`config.mk`:
```
export PLATFORM = ihp-sg13g2
export DESIGN_NAME = fifo_word_reader
export DESIGN_NICKNAME = d
export VERILOG_FILES = /design/src/rtl/fifo_word_reader.sv
export SDC_FILE = /design/constraint.sdc
export NUM_CORES = 1
export LEC_CHECK = 0
export BUFFER_PORTS_ARGS = -buffer_cell sg13g2_buf_4
export CAP_MARGIN = 20
export CORE_AREA = 18 18 81 84
export CTS_BUF_LIST = sg13g2_buf_8
export DETAILED_ROUTE_END_ITERATION = 10
export DIE_AREA = 0 0 99 102
export GPL_TIMING_DRIVEN = 0
export PLACE_DENSITY = 0.76
export SLEW_MARGIN = 20
export SYNTH_ARGS = -nofsm -noshare
export SYNTH_HDL_FRONTEND = slang
export SYNTH_HIERARCHICAL = 1
export SYNTH_SLANG_ARGS = --single-unit
```
`constraint.sdc`:
```
create_clock -name clk -period 2.3 [get_ports clk]
set_input_delay 0.115 -clock clk [delete_from_list [all_inputs] [get_ports clk]]
set_output_delay 0.115 -clock clk [all_outputs]
set_load 0.005 [all_outputs]
```
`src/rtl/fifo_word_reader.sv`:
```
// Read-side engine for the narrow FIFO: pops one entry every IDLE/POP/CAPTURE
// round, packs WORDS entries LSB-first, presents them on a valid/ready stream.
// Optional partial-word flush on idle timeout: define FIFO_WORD_READER_TIMEOUT_EN.

module fifo_word_reader_slot #(
  parameter int WIDTH = 1
) (
  input  logic             clk,
  input  logic             reset,
  input  logic             clr,
  input  logic             wr_en,
  input  logic [WIDTH-1:0] din,
  output logic [WIDTH-1:0] q
);
  always_ff @(posedge clk) begin
    if (reset || clr) q <= '0;
    else if (wr_en)   q <= din;
  end
endmodule

module fifo_word_reader #(
  parameter int WIDTH   = 1,
  parameter int WORDS   = 8,
  parameter int TIMEOUT = 16
) (
  input  logic                   clk,
  input  logic                   reset,
  input  logic                   fifo_empty,
  input  logic [WIDTH-1:0]       fifo_data,
  output logic                   fifo_rd_en,
  output logic [WIDTH*WORDS-1:0] out_data,
  output logic [5:0]             out_count,
  output logic                   out_valid,
  input  logic                   out_ready,
  output logic                   busy
);
  typedef enum logic [1:0] {IDLE, POP, CAPTURE, OUT} state_t;

  localparam logic [5:0] WORDS_C = 6'(WORDS);

  generate
    if (WORDS < 2 || WORDS > 32) begin : g_bad_words
      $error("fifo_word_reader: WORDS must be in 2..32");
    end
    if (TIMEOUT < 1 || TIMEOUT > 255) begin : g_bad_timeout
      $error("fifo_word_reader: TIMEOUT must be in 1..255");
    end
  endgenerate

  state_t                      state;
  logic [5:0]                  fill;
  logic [5:0]                  fill_nxt;
  logic [WORDS-1:0][WIDTH-1:0] slot_q;
  logic [WORDS-1:0]            slot_wr;
  logic                        slot_clr;
  logic                        flush_partial;

  assign fill_nxt = fill + 6'd1;
  assign slot_clr = (state == OUT) && out_ready;
  assign busy     = (state != IDLE) || (fill != 6'd0);
  assign out_data = slot_q;

  // Slots only ever get written once per word and are zeroed on handshake,
  // so unfilled slots of a partial word already read as 0.
  genvar g;
  generate
    for (g = 0; g < WORDS; g++) begin : g_slot
      assign slot_wr[g] = (state == CAPTURE) && (fill == 6'(g));
      fifo_word_reader_slot #(.WIDTH(WIDTH)) u_slot (
        .clk   (clk),
        .reset (reset),
        .clr   (slot_clr),
        .wr_en (slot_wr[g]),
        .din   (fifo_data),
        .q     (slot_q[g])
      );
    end
  endgenerate

`ifdef FIFO_WORD_READER_TIMEOUT_EN
  logic [7:0] idle_cnt;

  assign flush_partial = (fill != 6'd0) && fifo_empty && (idle_cnt == 8'(TIMEOUT - 1));

  // Counts IDLE cycles spent waiting on an empty FIFO with a partial word held.
  always_ff @(posedge clk) begin
    if (reset)                                                   idle_cnt <= 8'd0;
    else if (state == IDLE && fill != 6'd0 && fifo_empty)        idle_cnt <= flush_partial ? 8'd0 : idle_cnt + 8'd1;
    else                                                         idle_cnt <= 8'd0;
  end
`else
  assign flush_partial = 1'b0;
`endif

  always_ff @(posedge clk) begin
    if (reset) begin
      state      <= IDLE;
      fill       <= 6'd0;
      out_count  <= 6'd0;
      out_valid  <= 1'b0;
      fifo_rd_en <= 1'b0;
    end else begin
      case (state)
        IDLE: begin
          if (!fifo_empty) begin
            state      <= POP;
            fifo_rd_en <= 1'b1;
          end else if (flush_partial) begin
            state     <= OUT;
            out_valid <= 1'b1;
            out_count <= fill;
          end
        end
        POP: begin
          // FIFO output is registered: data lands during CAPTURE.
          fifo_rd_en <= 1'b0;
          state      <= CAPTURE;
        end
        CAPTURE: begin
          fill <= fill_nxt;
          if (fill_nxt == WORDS_C) begin
            state     <= OUT;
            out_valid <= 1'b1;
            out_count <= WORDS_C;
          end else begin
            state <= IDLE;
          end
        end
        OUT: begin
          if (out_ready) begin
            state     <= IDLE;
            fill      <= 6'd0;
            out_valid <= 1'b0;
            out_count <= 6'd0;
          end
        end
        default: state <= IDLE;
      endcase
    end
  end
endmodule

```
==> results of run 1 <==
-- state kept, by name, summed over array words and instances, names as in the netlist --
signal	cells
g_slot.u_slot/q	8
fill	6
state	2
fifo_rd_en	1
out_count	1
-- worst min path at each step --
stage                     from        to  slack, ps
floorplan           fifo_empty  state[0]        200
global placement    fifo_empty  state[0]        280
detailed placement  fifo_empty  state[0]        280
CTS                 fifo_empty  state[0]        130
global route        fifo_empty  state[0]        160
finish              fifo_empty  state[0]        140
-- cells in the mapped netlist, types with 2 or more instances --
library cell  number
buf_1              9
buf_8              2
a221oi_1           2
nor2b_1            6
and2_1             9
nor2_1            15
nand3_1            5
or2_1              2
tiehi              9
nand3b_1           6
dfrbpq_1          18
nor3_1             4
o21ai_1            7
a21oi_1            5
or4_1              2
nand2b_1           7
inv_1              6
mux2_1            10
-- worst register-to-register path: cells and delay by family (launching register included) --
| family | cells | stage delay [ps] |
|---|---|---|
| DFF | 1 | 200 |
| and+or+nand+nor | 3 | 510 |
| buffers and inverters | 3 | 310 |
| muxes | 1 | 170 |
-- power breakdown --
part	switching [mW]	internal [mW]	total, mW
combinational	0.0339	0.0308	0.0648
clock	0.0847	0.162	0.247
sequential	0.00356	0.434	0.438
-- layout make-up --
class                      instances  area, sq um
inverter                           6         32.7
multi-input combinational         87          916
tie                               23          167
fill                             210         1460
sequential                        18          882
timing repair buffer              25          298
buffer                            12          122
clock inverter                     2         10.9
clock buffer                       5          118
-- cells by family (layout without fill, tap and decap cells) --
kind of cell    after synthesis  after routing  share of synthesized area (%)
simple gates                 62             62                           28.9
flops                        18             18                           43.5
buf+inv                      18             50                           7.62
compound gates               15             15                           7.44
other cells                  10             23                           3.58
mux                          10             10                           8.96
-- metrics by stage --
step	hold slack, ps	utilization [%]	power (mW)	instance area (sq um)	worst slack [ps]
6_report	138	63.5	0.750	2550	1010
4_1_cts	135	63.5	0.754	2550	984
3_5_place_dp	284	60.3	0.505	2420	1000
2_1_floorplan	201	-	0.478	2120	1330
5_1_grt	156	63.5	0.778	2550	869
3_3_place_gp	284	58.6	0.499	2350	1210
-- metal layers --
metal	routed length, um	track usage, %
Metal3	1340	7.43
Metal2	2190	15.9
Metal5	0	0
Metal4	84	0
==> results.sh, run 1 <==
export IMPL_status="complete, no violations"
export IMPL_slew_violations=0
export IMPL_start_util_pct=50.5
export IMPL_crit_path_end_kind="flop"
export IMPL_core_area_sq_mm=0.00401
export IMPL_yosysUniqueCellTypes=27
export IMPL_ant_nets=0
export IMPL_clock_latency_ps=140
export IMPL_grt_usage_pct=5.62
export IMPL_finalHoldViolCount=0
export IMPL_cts_made_buffers=5
export IMPL_vias_per_cell=5.10
export IMPL_p_leak_nw=106
export IMPL_root_buffer="buf_8"
export IMPL_yosysSeqAreaShare_pct=43.5
export IMPL_cpPeakStageDelay_ps=250
export IMPL_crit_end="g_slot[7].u_slot/q"
export IMPL_hold_depth=2
export IMPL_grt_remaining_overflow=0
export IMPL_port_buffers=16
export IMPL_clk_pin_slew_ps=30
export IMPL_gp_congestion=0.474
export IMPL_slew_headroom_pct=89.9
export IMPL_regToRegStartpoint="fill[2]"
export IMPL_rsz0062_at_grt="false"
export IMPL_irDropWorstVdd_uv=2450
export IMPL_drtIter0Drc=97
export IMPL_drt_total_wl_um=3620
export IMPL_synth_main_ff_cell="dfrbpq_1"
export IMPL_cts_resized=0
export IMPL_path_depth=7
export IMPL_htreeDepth=2
export IMPL_synth_area_sq_mm=0.00202
export IMPL_vias=907
export IMPL_drv_cap=0
export IMPL_rrSetupSlack_ps=1010
export IMPL_grt_pass1_vias=934
export IMPL_max_freq_ghz=0.772
export IMPL_dieArea_sq_mm=0.0101
export IMPL_pin_count=22
export IMPL_critPathArrivalTime_ps=1320
export IMPL_wl_per_cell_um=20.3
export IMPL_die_y_um=102
export IMPL_grt_max_degree=9
export IMPL_diodes=0
export IMPL_syn_avg_cell_area_sq_um=15.2
export IMPL_crit_chain="buf_8 > buf_1 > nand3_1 > nand3b_1 > inv_1 > mux2_1 > and2_1"
export IMPL_r2r_cells=7
export IMPL_cp_top_family="simple AND/OR/NAND/NOR gates"
export IMPL_period_needed_ps=1290
export IMPL_period_share_pct=56.3
export IMPL_ys_top_cells_by_area="dfrbpq_1 44%, mux2_1 9.0%, nor2_1 5.4%"
export IMPL_clock_sinks=18
export IMPL_final_cells=178
export IMPL_final_cell_mix="18 x buf_1, 18 x dfrbpq_1, 18 x tiehi"
export IMPL_r2r_end="g_slot[7].u_slot/q"
export IMPL_tap_cells=0
export IMPL_cts_tree="done"
export IMPL_path_max_fanout=8
export IMPL_synth_top_cell_area_share_pct=43.5
export IMPL_skew_ps=2.06
export IMPL_drc=0
export IMPL_tightest_slew_ps=254
export IMPL_cts_setup_buffers=0
export IMPL_die_w_um=99
export IMPL_syn2layout_area_growth_pct=25.7
export IMPL_antenna_found_initial=0
export IMPL_grt_pass1_wl_um=5980
export IMPL_num_rows=17
export IMPL_synthCells=133
export IMPL_slowest_stage="nand3b_1"
export IMPL_startpoint="fill[2]"
export IMPL_critPathRequiredTime_ps=2320
export IMPL_yosys_warnings=11
export IMPL_dp_hpwl_um=2880
export IMPL_setup_tns_final_ps=0
export IMPL_hold_buffers=0
export IMPL_drive_gt1_share_pct=15.2
export IMPL_yosysTopAreaCell="dfrbpq_1"
export IMPL_placedCellCount=171
export IMPL_num_nets_final=183
export IMPL_cts_max_path_buffers=2
export IMPL_first_pass_iters=4
export IMPL_fanout_violations=0
export IMPL_startpoint_type="flop"
export IMPL_setup_viol=0
export IMPL_power_density_mw_per_mm2=295
export IMPL_ys_seq_elements=18
export IMPL_critPathKind="flop to flop"
export IMPL_hp_class="primary input to flop"
export IMPL_cp_buffers_inverters=3
No activity file was read; power rests on OpenSTA's default activity.
==> run 2: changes to the inputs <==
==> constraint.sdc (replaced) <==
create_clock -name clk -period 1.3 [get_ports clk]
set_input_delay 0.065 -clock clk [delete_from_list [all_inputs] [get_ports clk]]
set_output_delay 0.065 -clock clk [all_outputs]
set_load 0.005 [all_outputs]
==> run 2 against run 1 <==
Combinational power increased by 76%. Cell area increased by 0.57%. Sequential share of layout area decreased by 0.20 points. Worst hold slack got worse by 49 ps. Via count increased by 1.2%. Critical path depth unchanged. Largest cell class unchanged.
==> results.sh, run 2 (synthesis gave the netlist of run 1 again) <==
export IMPL_pin_count=22
export IMPL_dieArea_sq_mm=0.0101
export IMPL_crit_chain="buf_8 > buf_1 > nand3_1 > nand3b_1 > inv_1 > mux2_1 > and2_1"
export IMPL_setup_viol=0
export IMPL_fin_area_sq_mm=0.00256
export IMPL_slowest_stage="dfrbpq_1"
export IMPL_max_freq_ghz=0.857
export IMPL_drc=0
export IMPL_critPathKind="flop to flop"
export IMPL_regMostFlops="g_slot.u_slot/q"
export IMPL_switching_share_pct=16.3
export IMPL_drive_gt1_share_pct=15.0
export IMPL_pwr_share_seq_pct=58.4
export IMPL_clock_latency_ps=140
export IMPL_fanout_violations=0
export IMPL_grt_usage_pct=5.62
export IMPL_port_buffers=16
export IMPL_cts_made_buffers=5
export IMPL_dpl_cell_area_sq_mm=0.00242
export IMPL_drt_total_wl_um=3620
export IMPL_core_area_sq_mm=0.00401
export IMPL_vias_per_cell=5.10
export IMPL_critPathRequiredTime_ps=1320
export IMPL_layout_commonest_cell="buf_1"
export IMPL_power_switching_mw=0.217
export IMPL_syn2layout_area_growth_pct=26.4
export IMPL_vias=918
export IMPL_cts_max_path_buffers=2
export IMPL_cpPeakStageDelay_ps=200
export IMPL_grt_remaining_overflow=0
export IMPL_diodes=0
export IMPL_antenna_found_initial=0
export IMPL_period_share_pct=89.8
export IMPL_gp_congestion=0.474
export IMPL_power_density_mw_per_mm2=518
export IMPL_finalHoldViolCount=0
export IMPL_cts_tree="done"
export IMPL_use_metal4_pct=0
export IMPL_skew_ps=2.31
export IMPL_num_nets_final=185
export IMPL_grt_pass1_vias=937
export IMPL_p_leak_nw=106
export IMPL_critPathArrivalTime_ps=1190
export IMPL_place_worst_setup_slack_ps=1.41
export IMPL_drtIter0Drc=90
export IMPL_start_util_pct=50.5
export IMPL_setup_tns_final_ps=0
export IMPL_grt_max_degree=9
export IMPL_tap_cells=0
export IMPL_irDropWorstVdd_uv=4270
export IMPL_clock_sinks=18
export IMPL_busiest_layer="Metal2"
export IMPL_dp_hpwl_um=2880
export IMPL_nFillCells=208
export IMPL_path_max_fanout=8
export IMPL_p_clk_share_pct=33.0
export IMPL_first_pass_iters=4
export IMPL_gr_usage_metal2_pct=15.9
export IMPL_period_needed_ps=1170
export IMPL_htreeDepth=2
export IMPL_final_seq_area_sq_um=882
export IMPL_largest_reg_flops=8
export IMPL_startpoint_type="flop"
export IMPL_die_y_um=102
export IMPL_cts_resized=0
export IMPL_internal_power_mw=1.11
export IMPL_p_comb_share_pct=8.6
export IMPL_rsz0062_at_grt="false"
export IMPL_die_w_um=99
export IMPL_final_cell_mix="20 x buf_1, 18 x dfrbpq_1, 18 x tiehi"
export IMPL_slew_headroom_pct=89.8
export IMPL_num_rows=17
export IMPL_grtUsagemetal3_pct=7.43
export IMPL_clk_pin_slew_ps=30
export IMPL_tightest_slew_ps=255
export IMPL_grt_pass1_wl_um=5980
export IMPL_layout_setup_ws_ps=133
export IMPL_root_buffer="buf_8"
export IMPL_wl_per_cell_um=20.1
export IMPL_status="complete, no violations"
export IMPL_slew_violations=0
export IMPL_hp_class="primary input to flop"
export IMPL_multi_input_area_sq_um=916
export IMPL_top_regs="g_slot.u_slot/q: 8 flops, fill: 6 flops, state: 2 flops"
export IMPL_drv_cap=0
export IMPL_crit_path_end_kind="flop"
export IMPL_ant_nets=0
## run 2: cell types whose count changed in the layout (fill, tap and decap cells not counted), sizes merged
cell,previous run,this run
buf,42,44
## run 2: final cells by class
class                   instances  area share, %
clock inverters                 2          0.425
repair buffers                 27           12.2
clock buffers                   5           4.61
inverters                       6           1.28
flip-flops and latches         18           34.4
plain buffers                  12           4.75
tie cells                      23           6.52
multi-input cells              87           35.8
## run 2: routing by layer
layer / vias up / wire length (um) / share of wire (%)
Metal2: 376 / 2150 / 59
Metal1: 517 / - / -
Metal5: - / 0 / 0
Metal4: 0 / 119 / 3.3
Metal3: 25 / 1360 / 37
## run 2: critical path: cells and delay by family, from the launching register on
family        cells  cell delay [ps]
flops             1              200
buf+inv           3              290
mux               1              160
simple gates      3              410
## run 2: worst paths after layout
check,startpoint,end,slack (ps),depth (start not counted)
setup / recovery,fill[2],g_slot[7].u_slot/q,130,7
hold / removal,fifo_empty,state[0],90,2
hold reg to reg,out_count[3],out_count[3],320,2
setup reg to reg,fill[2],g_slot[7].u_slot/q,130,7
## run 2: power by group through the flow
| stage | registers, mW | clock network [mW] | logic (mW) |
|---|---|---|---|
| final | 0.775 | 0.438 | 0.114 |
| after global routing | 0.775 | 0.473 | 0.129 |
| after CTS | 0.774 | 0.446 | 0.113 |
| after detailed placement | 0.781 | 0 | 0.113 |
| after global placement | 0.780 | 0 | 0.103 |
| after floorplan | 0.779 | 0 | 0.0674 |
## run 2: through the flow
stage	power, mW	util (%)	hold WS, ps	instances
after floorplan	0.846	-	151	146
after global placement	0.883	58.6	234	162
after detailed placement	0.893	60.3	234	171
after CTS	1.33	63.7	85.0	179
after global routing	1.38	63.8	106	180
final	1.33	63.8	88.5	180
## run 2: timing repair
action	4_1_cts	5_1_grt
setup buffers	1	1
pin swaps	0	1
endpoints found under the setup margin	1	2
hold buffers	0	0
hold endpoints to repair	0	0
==> run 3: changes to the inputs <==
--- a/config.mk
+++ b/config.mk
@@ -5,14 +5,14 @@
 export SDC_FILE = /design/constraint.sdc
 export NUM_CORES = 1
 export LEC_CHECK = 0
+export ABC_AREA = 1
 export BUFFER_PORTS_ARGS = -buffer_cell sg13g2_buf_4
 export CAP_MARGIN = 20
 export CORE_AREA = 18 18 81 84
 export CTS_BUF_LIST = sg13g2_buf_8
 export DETAILED_ROUTE_END_ITERATION = 10
 export DIE_AREA = 0 0 99 102
-export GPL_TIMING_DRIVEN = 0
-export PLACE_DENSITY = 0.76
+export PLACE_DENSITY = 0.79
 export SLEW_MARGIN = 20
 export SYNTH_ARGS = -nofsm -noshare
 export SYNTH_HDL_FRONTEND = slang
==> run 3 against run 2 <==
Global-route usage decreased by 0.49 points. Clock power is 0.9% lower. First-iteration DRC count is 43% lower. Flip-flop and latch count unchanged. Fmax grew 6.3%. Register-to-register slack gained 70 ps. Sequential share of layout area decreased by 0.29 points. Combinational power rose by 4%. Worst hold slack lost 12 ps. Critical path type unchanged. Largest power group unchanged.
==> results.sh, run 3 <==
export IMPL_final_cell_mix="30 x inv_1, 21 x nand2_2, 18 x dfrbpq_1, 18 x tiehi"
export IMPL_holdCritStartpoint="reset"
export IMPL_vias=937
export IMPL_yosysSeqAreaShare_pct=40.9
export IMPL_post_route_util_pct=64.4
export IMPL_clk_pin_slew_ps=20
export IMPL_switching_share_pct=16.9
export IMPL_htreeDepth=2
export IMPL_critPathArrivalTime_ps=1120
export IMPL_grt_usage_pct=5.13
export IMPL_drv_cap=0
export IMPL_crit_chain="nor3_2 > nor2b_2 > nand2_2 > nor3_1 > inv_2 > nand2_1 > nor2b_2"
export IMPL_regMostFlops="g_slot.u_slot/q"
export IMPL_synthCells=168
export IMPL_critPathMostFrequentCell="nor2b_2"
export IMPL_synth_most_common_cell="inv_1"
export IMPL_slew_headroom_pct=90.7
export IMPL_synth_area_sq_mm=0.00216
export IMPL_irDropWorstVdd_uv=8820
export IMPL_path_depth=7
export IMPL_top_regs="g_slot.u_slot/q: 8 flops, fill: 6 flops, state: 2 flops"
export IMPL_num_nets_final=205
export IMPL_pin_count=22
export IMPL_skew_ps=1.60
export IMPL_critPathKind="flop to flop"
export IMPL_cpPeakStageDelay_ps=200
export IMPL_period_needed_ps=1100
export IMPL_wl_per_cell_um=16.0
export IMPL_drtIter0Drc=51
export IMPL_rrSetupSlack_ps=200
export IMPL_grt_max_degree=9
export IMPL_grt_pass1_wl_um=5590
export IMPL_cts_resized=0
export IMPL_ant_nets=0
export IMPL_die_w_um=99
export IMPL_largest_reg_flops=8
export IMPL_power_switching_mw=0.227
export IMPL_hold_slack_ps=76.5
export IMPL_vias_per_cell=4.69
export IMPL_synth_common_cells="28 x inv_1, 21 x nand2_2, 18 x dfrbpq_1, 16 x nand2_1, 11 x nor2_1"
export IMPL_layout_commonest_cell="inv_1"
export IMPL_final_seq_area_sq_um=882
export IMPL_hold_depth=2
export IMPL_num_rows=17
export IMPL_grtUsagemetal3_pct=7.73
export IMPL_dieArea_sq_mm=0.0101
export IMPL_internal_power_mw=1.11
export IMPL_root_buffer="buf_8"
export IMPL_busiest_layer="Metal2"
export IMPL_p_comb_share_pct=8.8
export IMPL_regToRegStartpoint="fill[3]"
export IMPL_pwr_share_seq_pct=58.8
export IMPL_yosysTopAreaCell="dfrbpq_1"
export IMPL_cp_top_family="simple AND/OR/NAND/NOR gates"
export IMPL_p_leak_nw=101
export IMPL_r2r_end="g_slot[2].u_slot/q"
export IMPL_drc=0
export IMPL_synth_top_cell_area_share_pct=40.9
export IMPL_die_y_um=102
export IMPL_critPathRequiredTime_ps=1320
export IMPL_cts_setup_buffers=0
export IMPL_cts_max_path_buffers=2
export IMPL_syn_avg_cell_area_sq_um=12.8
export IMPL_start_util_pct=53.8
export IMPL_first_pass_iters=4
export IMPL_ys_top_cells_by_area="dfrbpq_1 41%, nand2_2 11%, inv_1 7.1%"
export IMPL_hp_class="primary input to flop"
export IMPL_grt_pass1_vias=961
export IMPL_dp_hpwl_um=2630
export IMPL_yosys_warnings=11
export IMPL_crit_path_end_kind="flop"
export IMPL_p_clk_share_pct=32.4
export IMPL_cts_tree="done"
export IMPL_fanout_violations=0
export IMPL_nFillCells=229
export IMPL_clock_sinks=18
export IMPL_ys_seq_elements=18
export IMPL_multi_input_area_sq_um=922
export IMPL_grt_remaining_overflow=0
export IMPL_tap_cells=0
export IMPL_min_to="out_count[3]"
export IMPL_diodes=0
export IMPL_status="complete, no violations"
export IMPL_syn2layout_area_growth_pct=19.8
export IMPL_yosysUniqueCellTypes=18
export IMPL_drive_gt1_share_pct=37.5
export IMPL_cp_buffers_inverters=1
export IMPL_finalHoldViolCount=0
export IMPL_tightest_slew_ps=234
export IMPL_slowest_stage="dfrbpq_1"
export IMPL_period_share_pct=84.4
export IMPL_power_density_mw_per_mm2=518
export IMPL_r2r_cells=7
export IMPL_drt_total_wl_um=3200
export IMPL_gr_usage_metal2_pct=13.4
export IMPL_setup_tns_final_ps=0
export IMPL_hold_buffers=0
export IMPL_p_total_mw=1.34
export IMPL_synth_main_ff_cell="dfrbpq_1"
export IMPL_path_max_fanout=4
export IMPL_max_freq_ghz=0.911
export IMPL_core_area_sq_mm=0.00401
export IMPL_fin_area_sq_mm=0.00258
export IMPL_antenna_found_initial=0
export IMPL_rsz0062_at_grt="false"
export IMPL_gp_congestion=0.488
export IMPL_slew_violations=0
export IMPL_clock_latency_ps=140
export IMPL_cts_made_buffers=5
export IMPL_port_buffers=16
export IMPL_dpl_cell_area_sq_mm=0.00245
export IMPL_use_metal4_pct=0
export IMPL_setup_viol=0
export IMPL_startpoint_type="flop"
run 3: cell types whose count changed after synthesis, sizes merged, moves of 6 or more:
cell | before | now
and2 | 9 | 0
buf | 12 | 6
inv | 6 | 39
mux2 | 10 | 0
nand2 | 1 | 37
nand2b | 7 | 0
nand3b | 6 | 0
nor2 | 15 | 21
nor3 | 5 | 11
run 3: cell families after synthesis:
family          synth area share (%)
other cells                     3.37
compound gates                  4.63
flops                           40.9
simple gates                    38.1
buf+inv                         13.0
run 3: how the worst max path moves through the flow:
stage,startpoint,end,slack [ps]
3_3_place_gp,fill[3],g_slot[2].u_slot/q,230
5_1_grt,fill[3],g_slot[2].u_slot/q,100
2_1_floorplan,state[1],fill[5],310
4_1_cts,fill[3],g_slot[2].u_slot/q,200
3_5_place_dp,fill[3],g_slot[2].u_slot/q,220
6_report,fill[3],g_slot[2].u_slot/q,200
run 3: per-layer routing:
layer	share of wire, %	wire (um)
Metal4	0.81	26
Metal3	42	1350
Metal5	0	0
Metal2	57	1820
run 3: final cells by class:
| type | instances | share of cell area (%) |
|---|---|---|
| multi-input combinational | 95 | 35.7 |
| sequential | 18 | 34.2 |
| timing repair buffer | 18 | 9.56 |
| inverter | 39 | 9.14 |
| tie | 23 | 6.47 |
| clock buffer | 5 | 4.57 |
| clock inverter | 2 | 0.422 |
run 3: power by group through the flow:
| stage | Sequential (mW) | Combinational [mW] | Clock (mW) |
|---|---|---|---|
| 2_1_floorplan | 0.790 | 0.0764 | 0 |
| 3_3_place_gp | 0.792 | 0.112 | 0 |
| 3_5_place_dp | 0.793 | 0.116 | 0 |
| 4_1_cts | 0.787 | 0.116 | 0.446 |
| 5_1_grt | 0.789 | 0.132 | 0.473 |
| 6_report | 0.787 | 0.118 | 0.434 |
run 3: stage by stage:
| step | std cells | setup WS (ps) |
|---|---|---|
| floorplan | 181 | 313 |
| global placement | 193 | 231 |
| detailed placement | 193 | 216 |
| CTS | 200 | 203 |
| global route | 200 | 95.2 |
| finish | 200 | 203 |
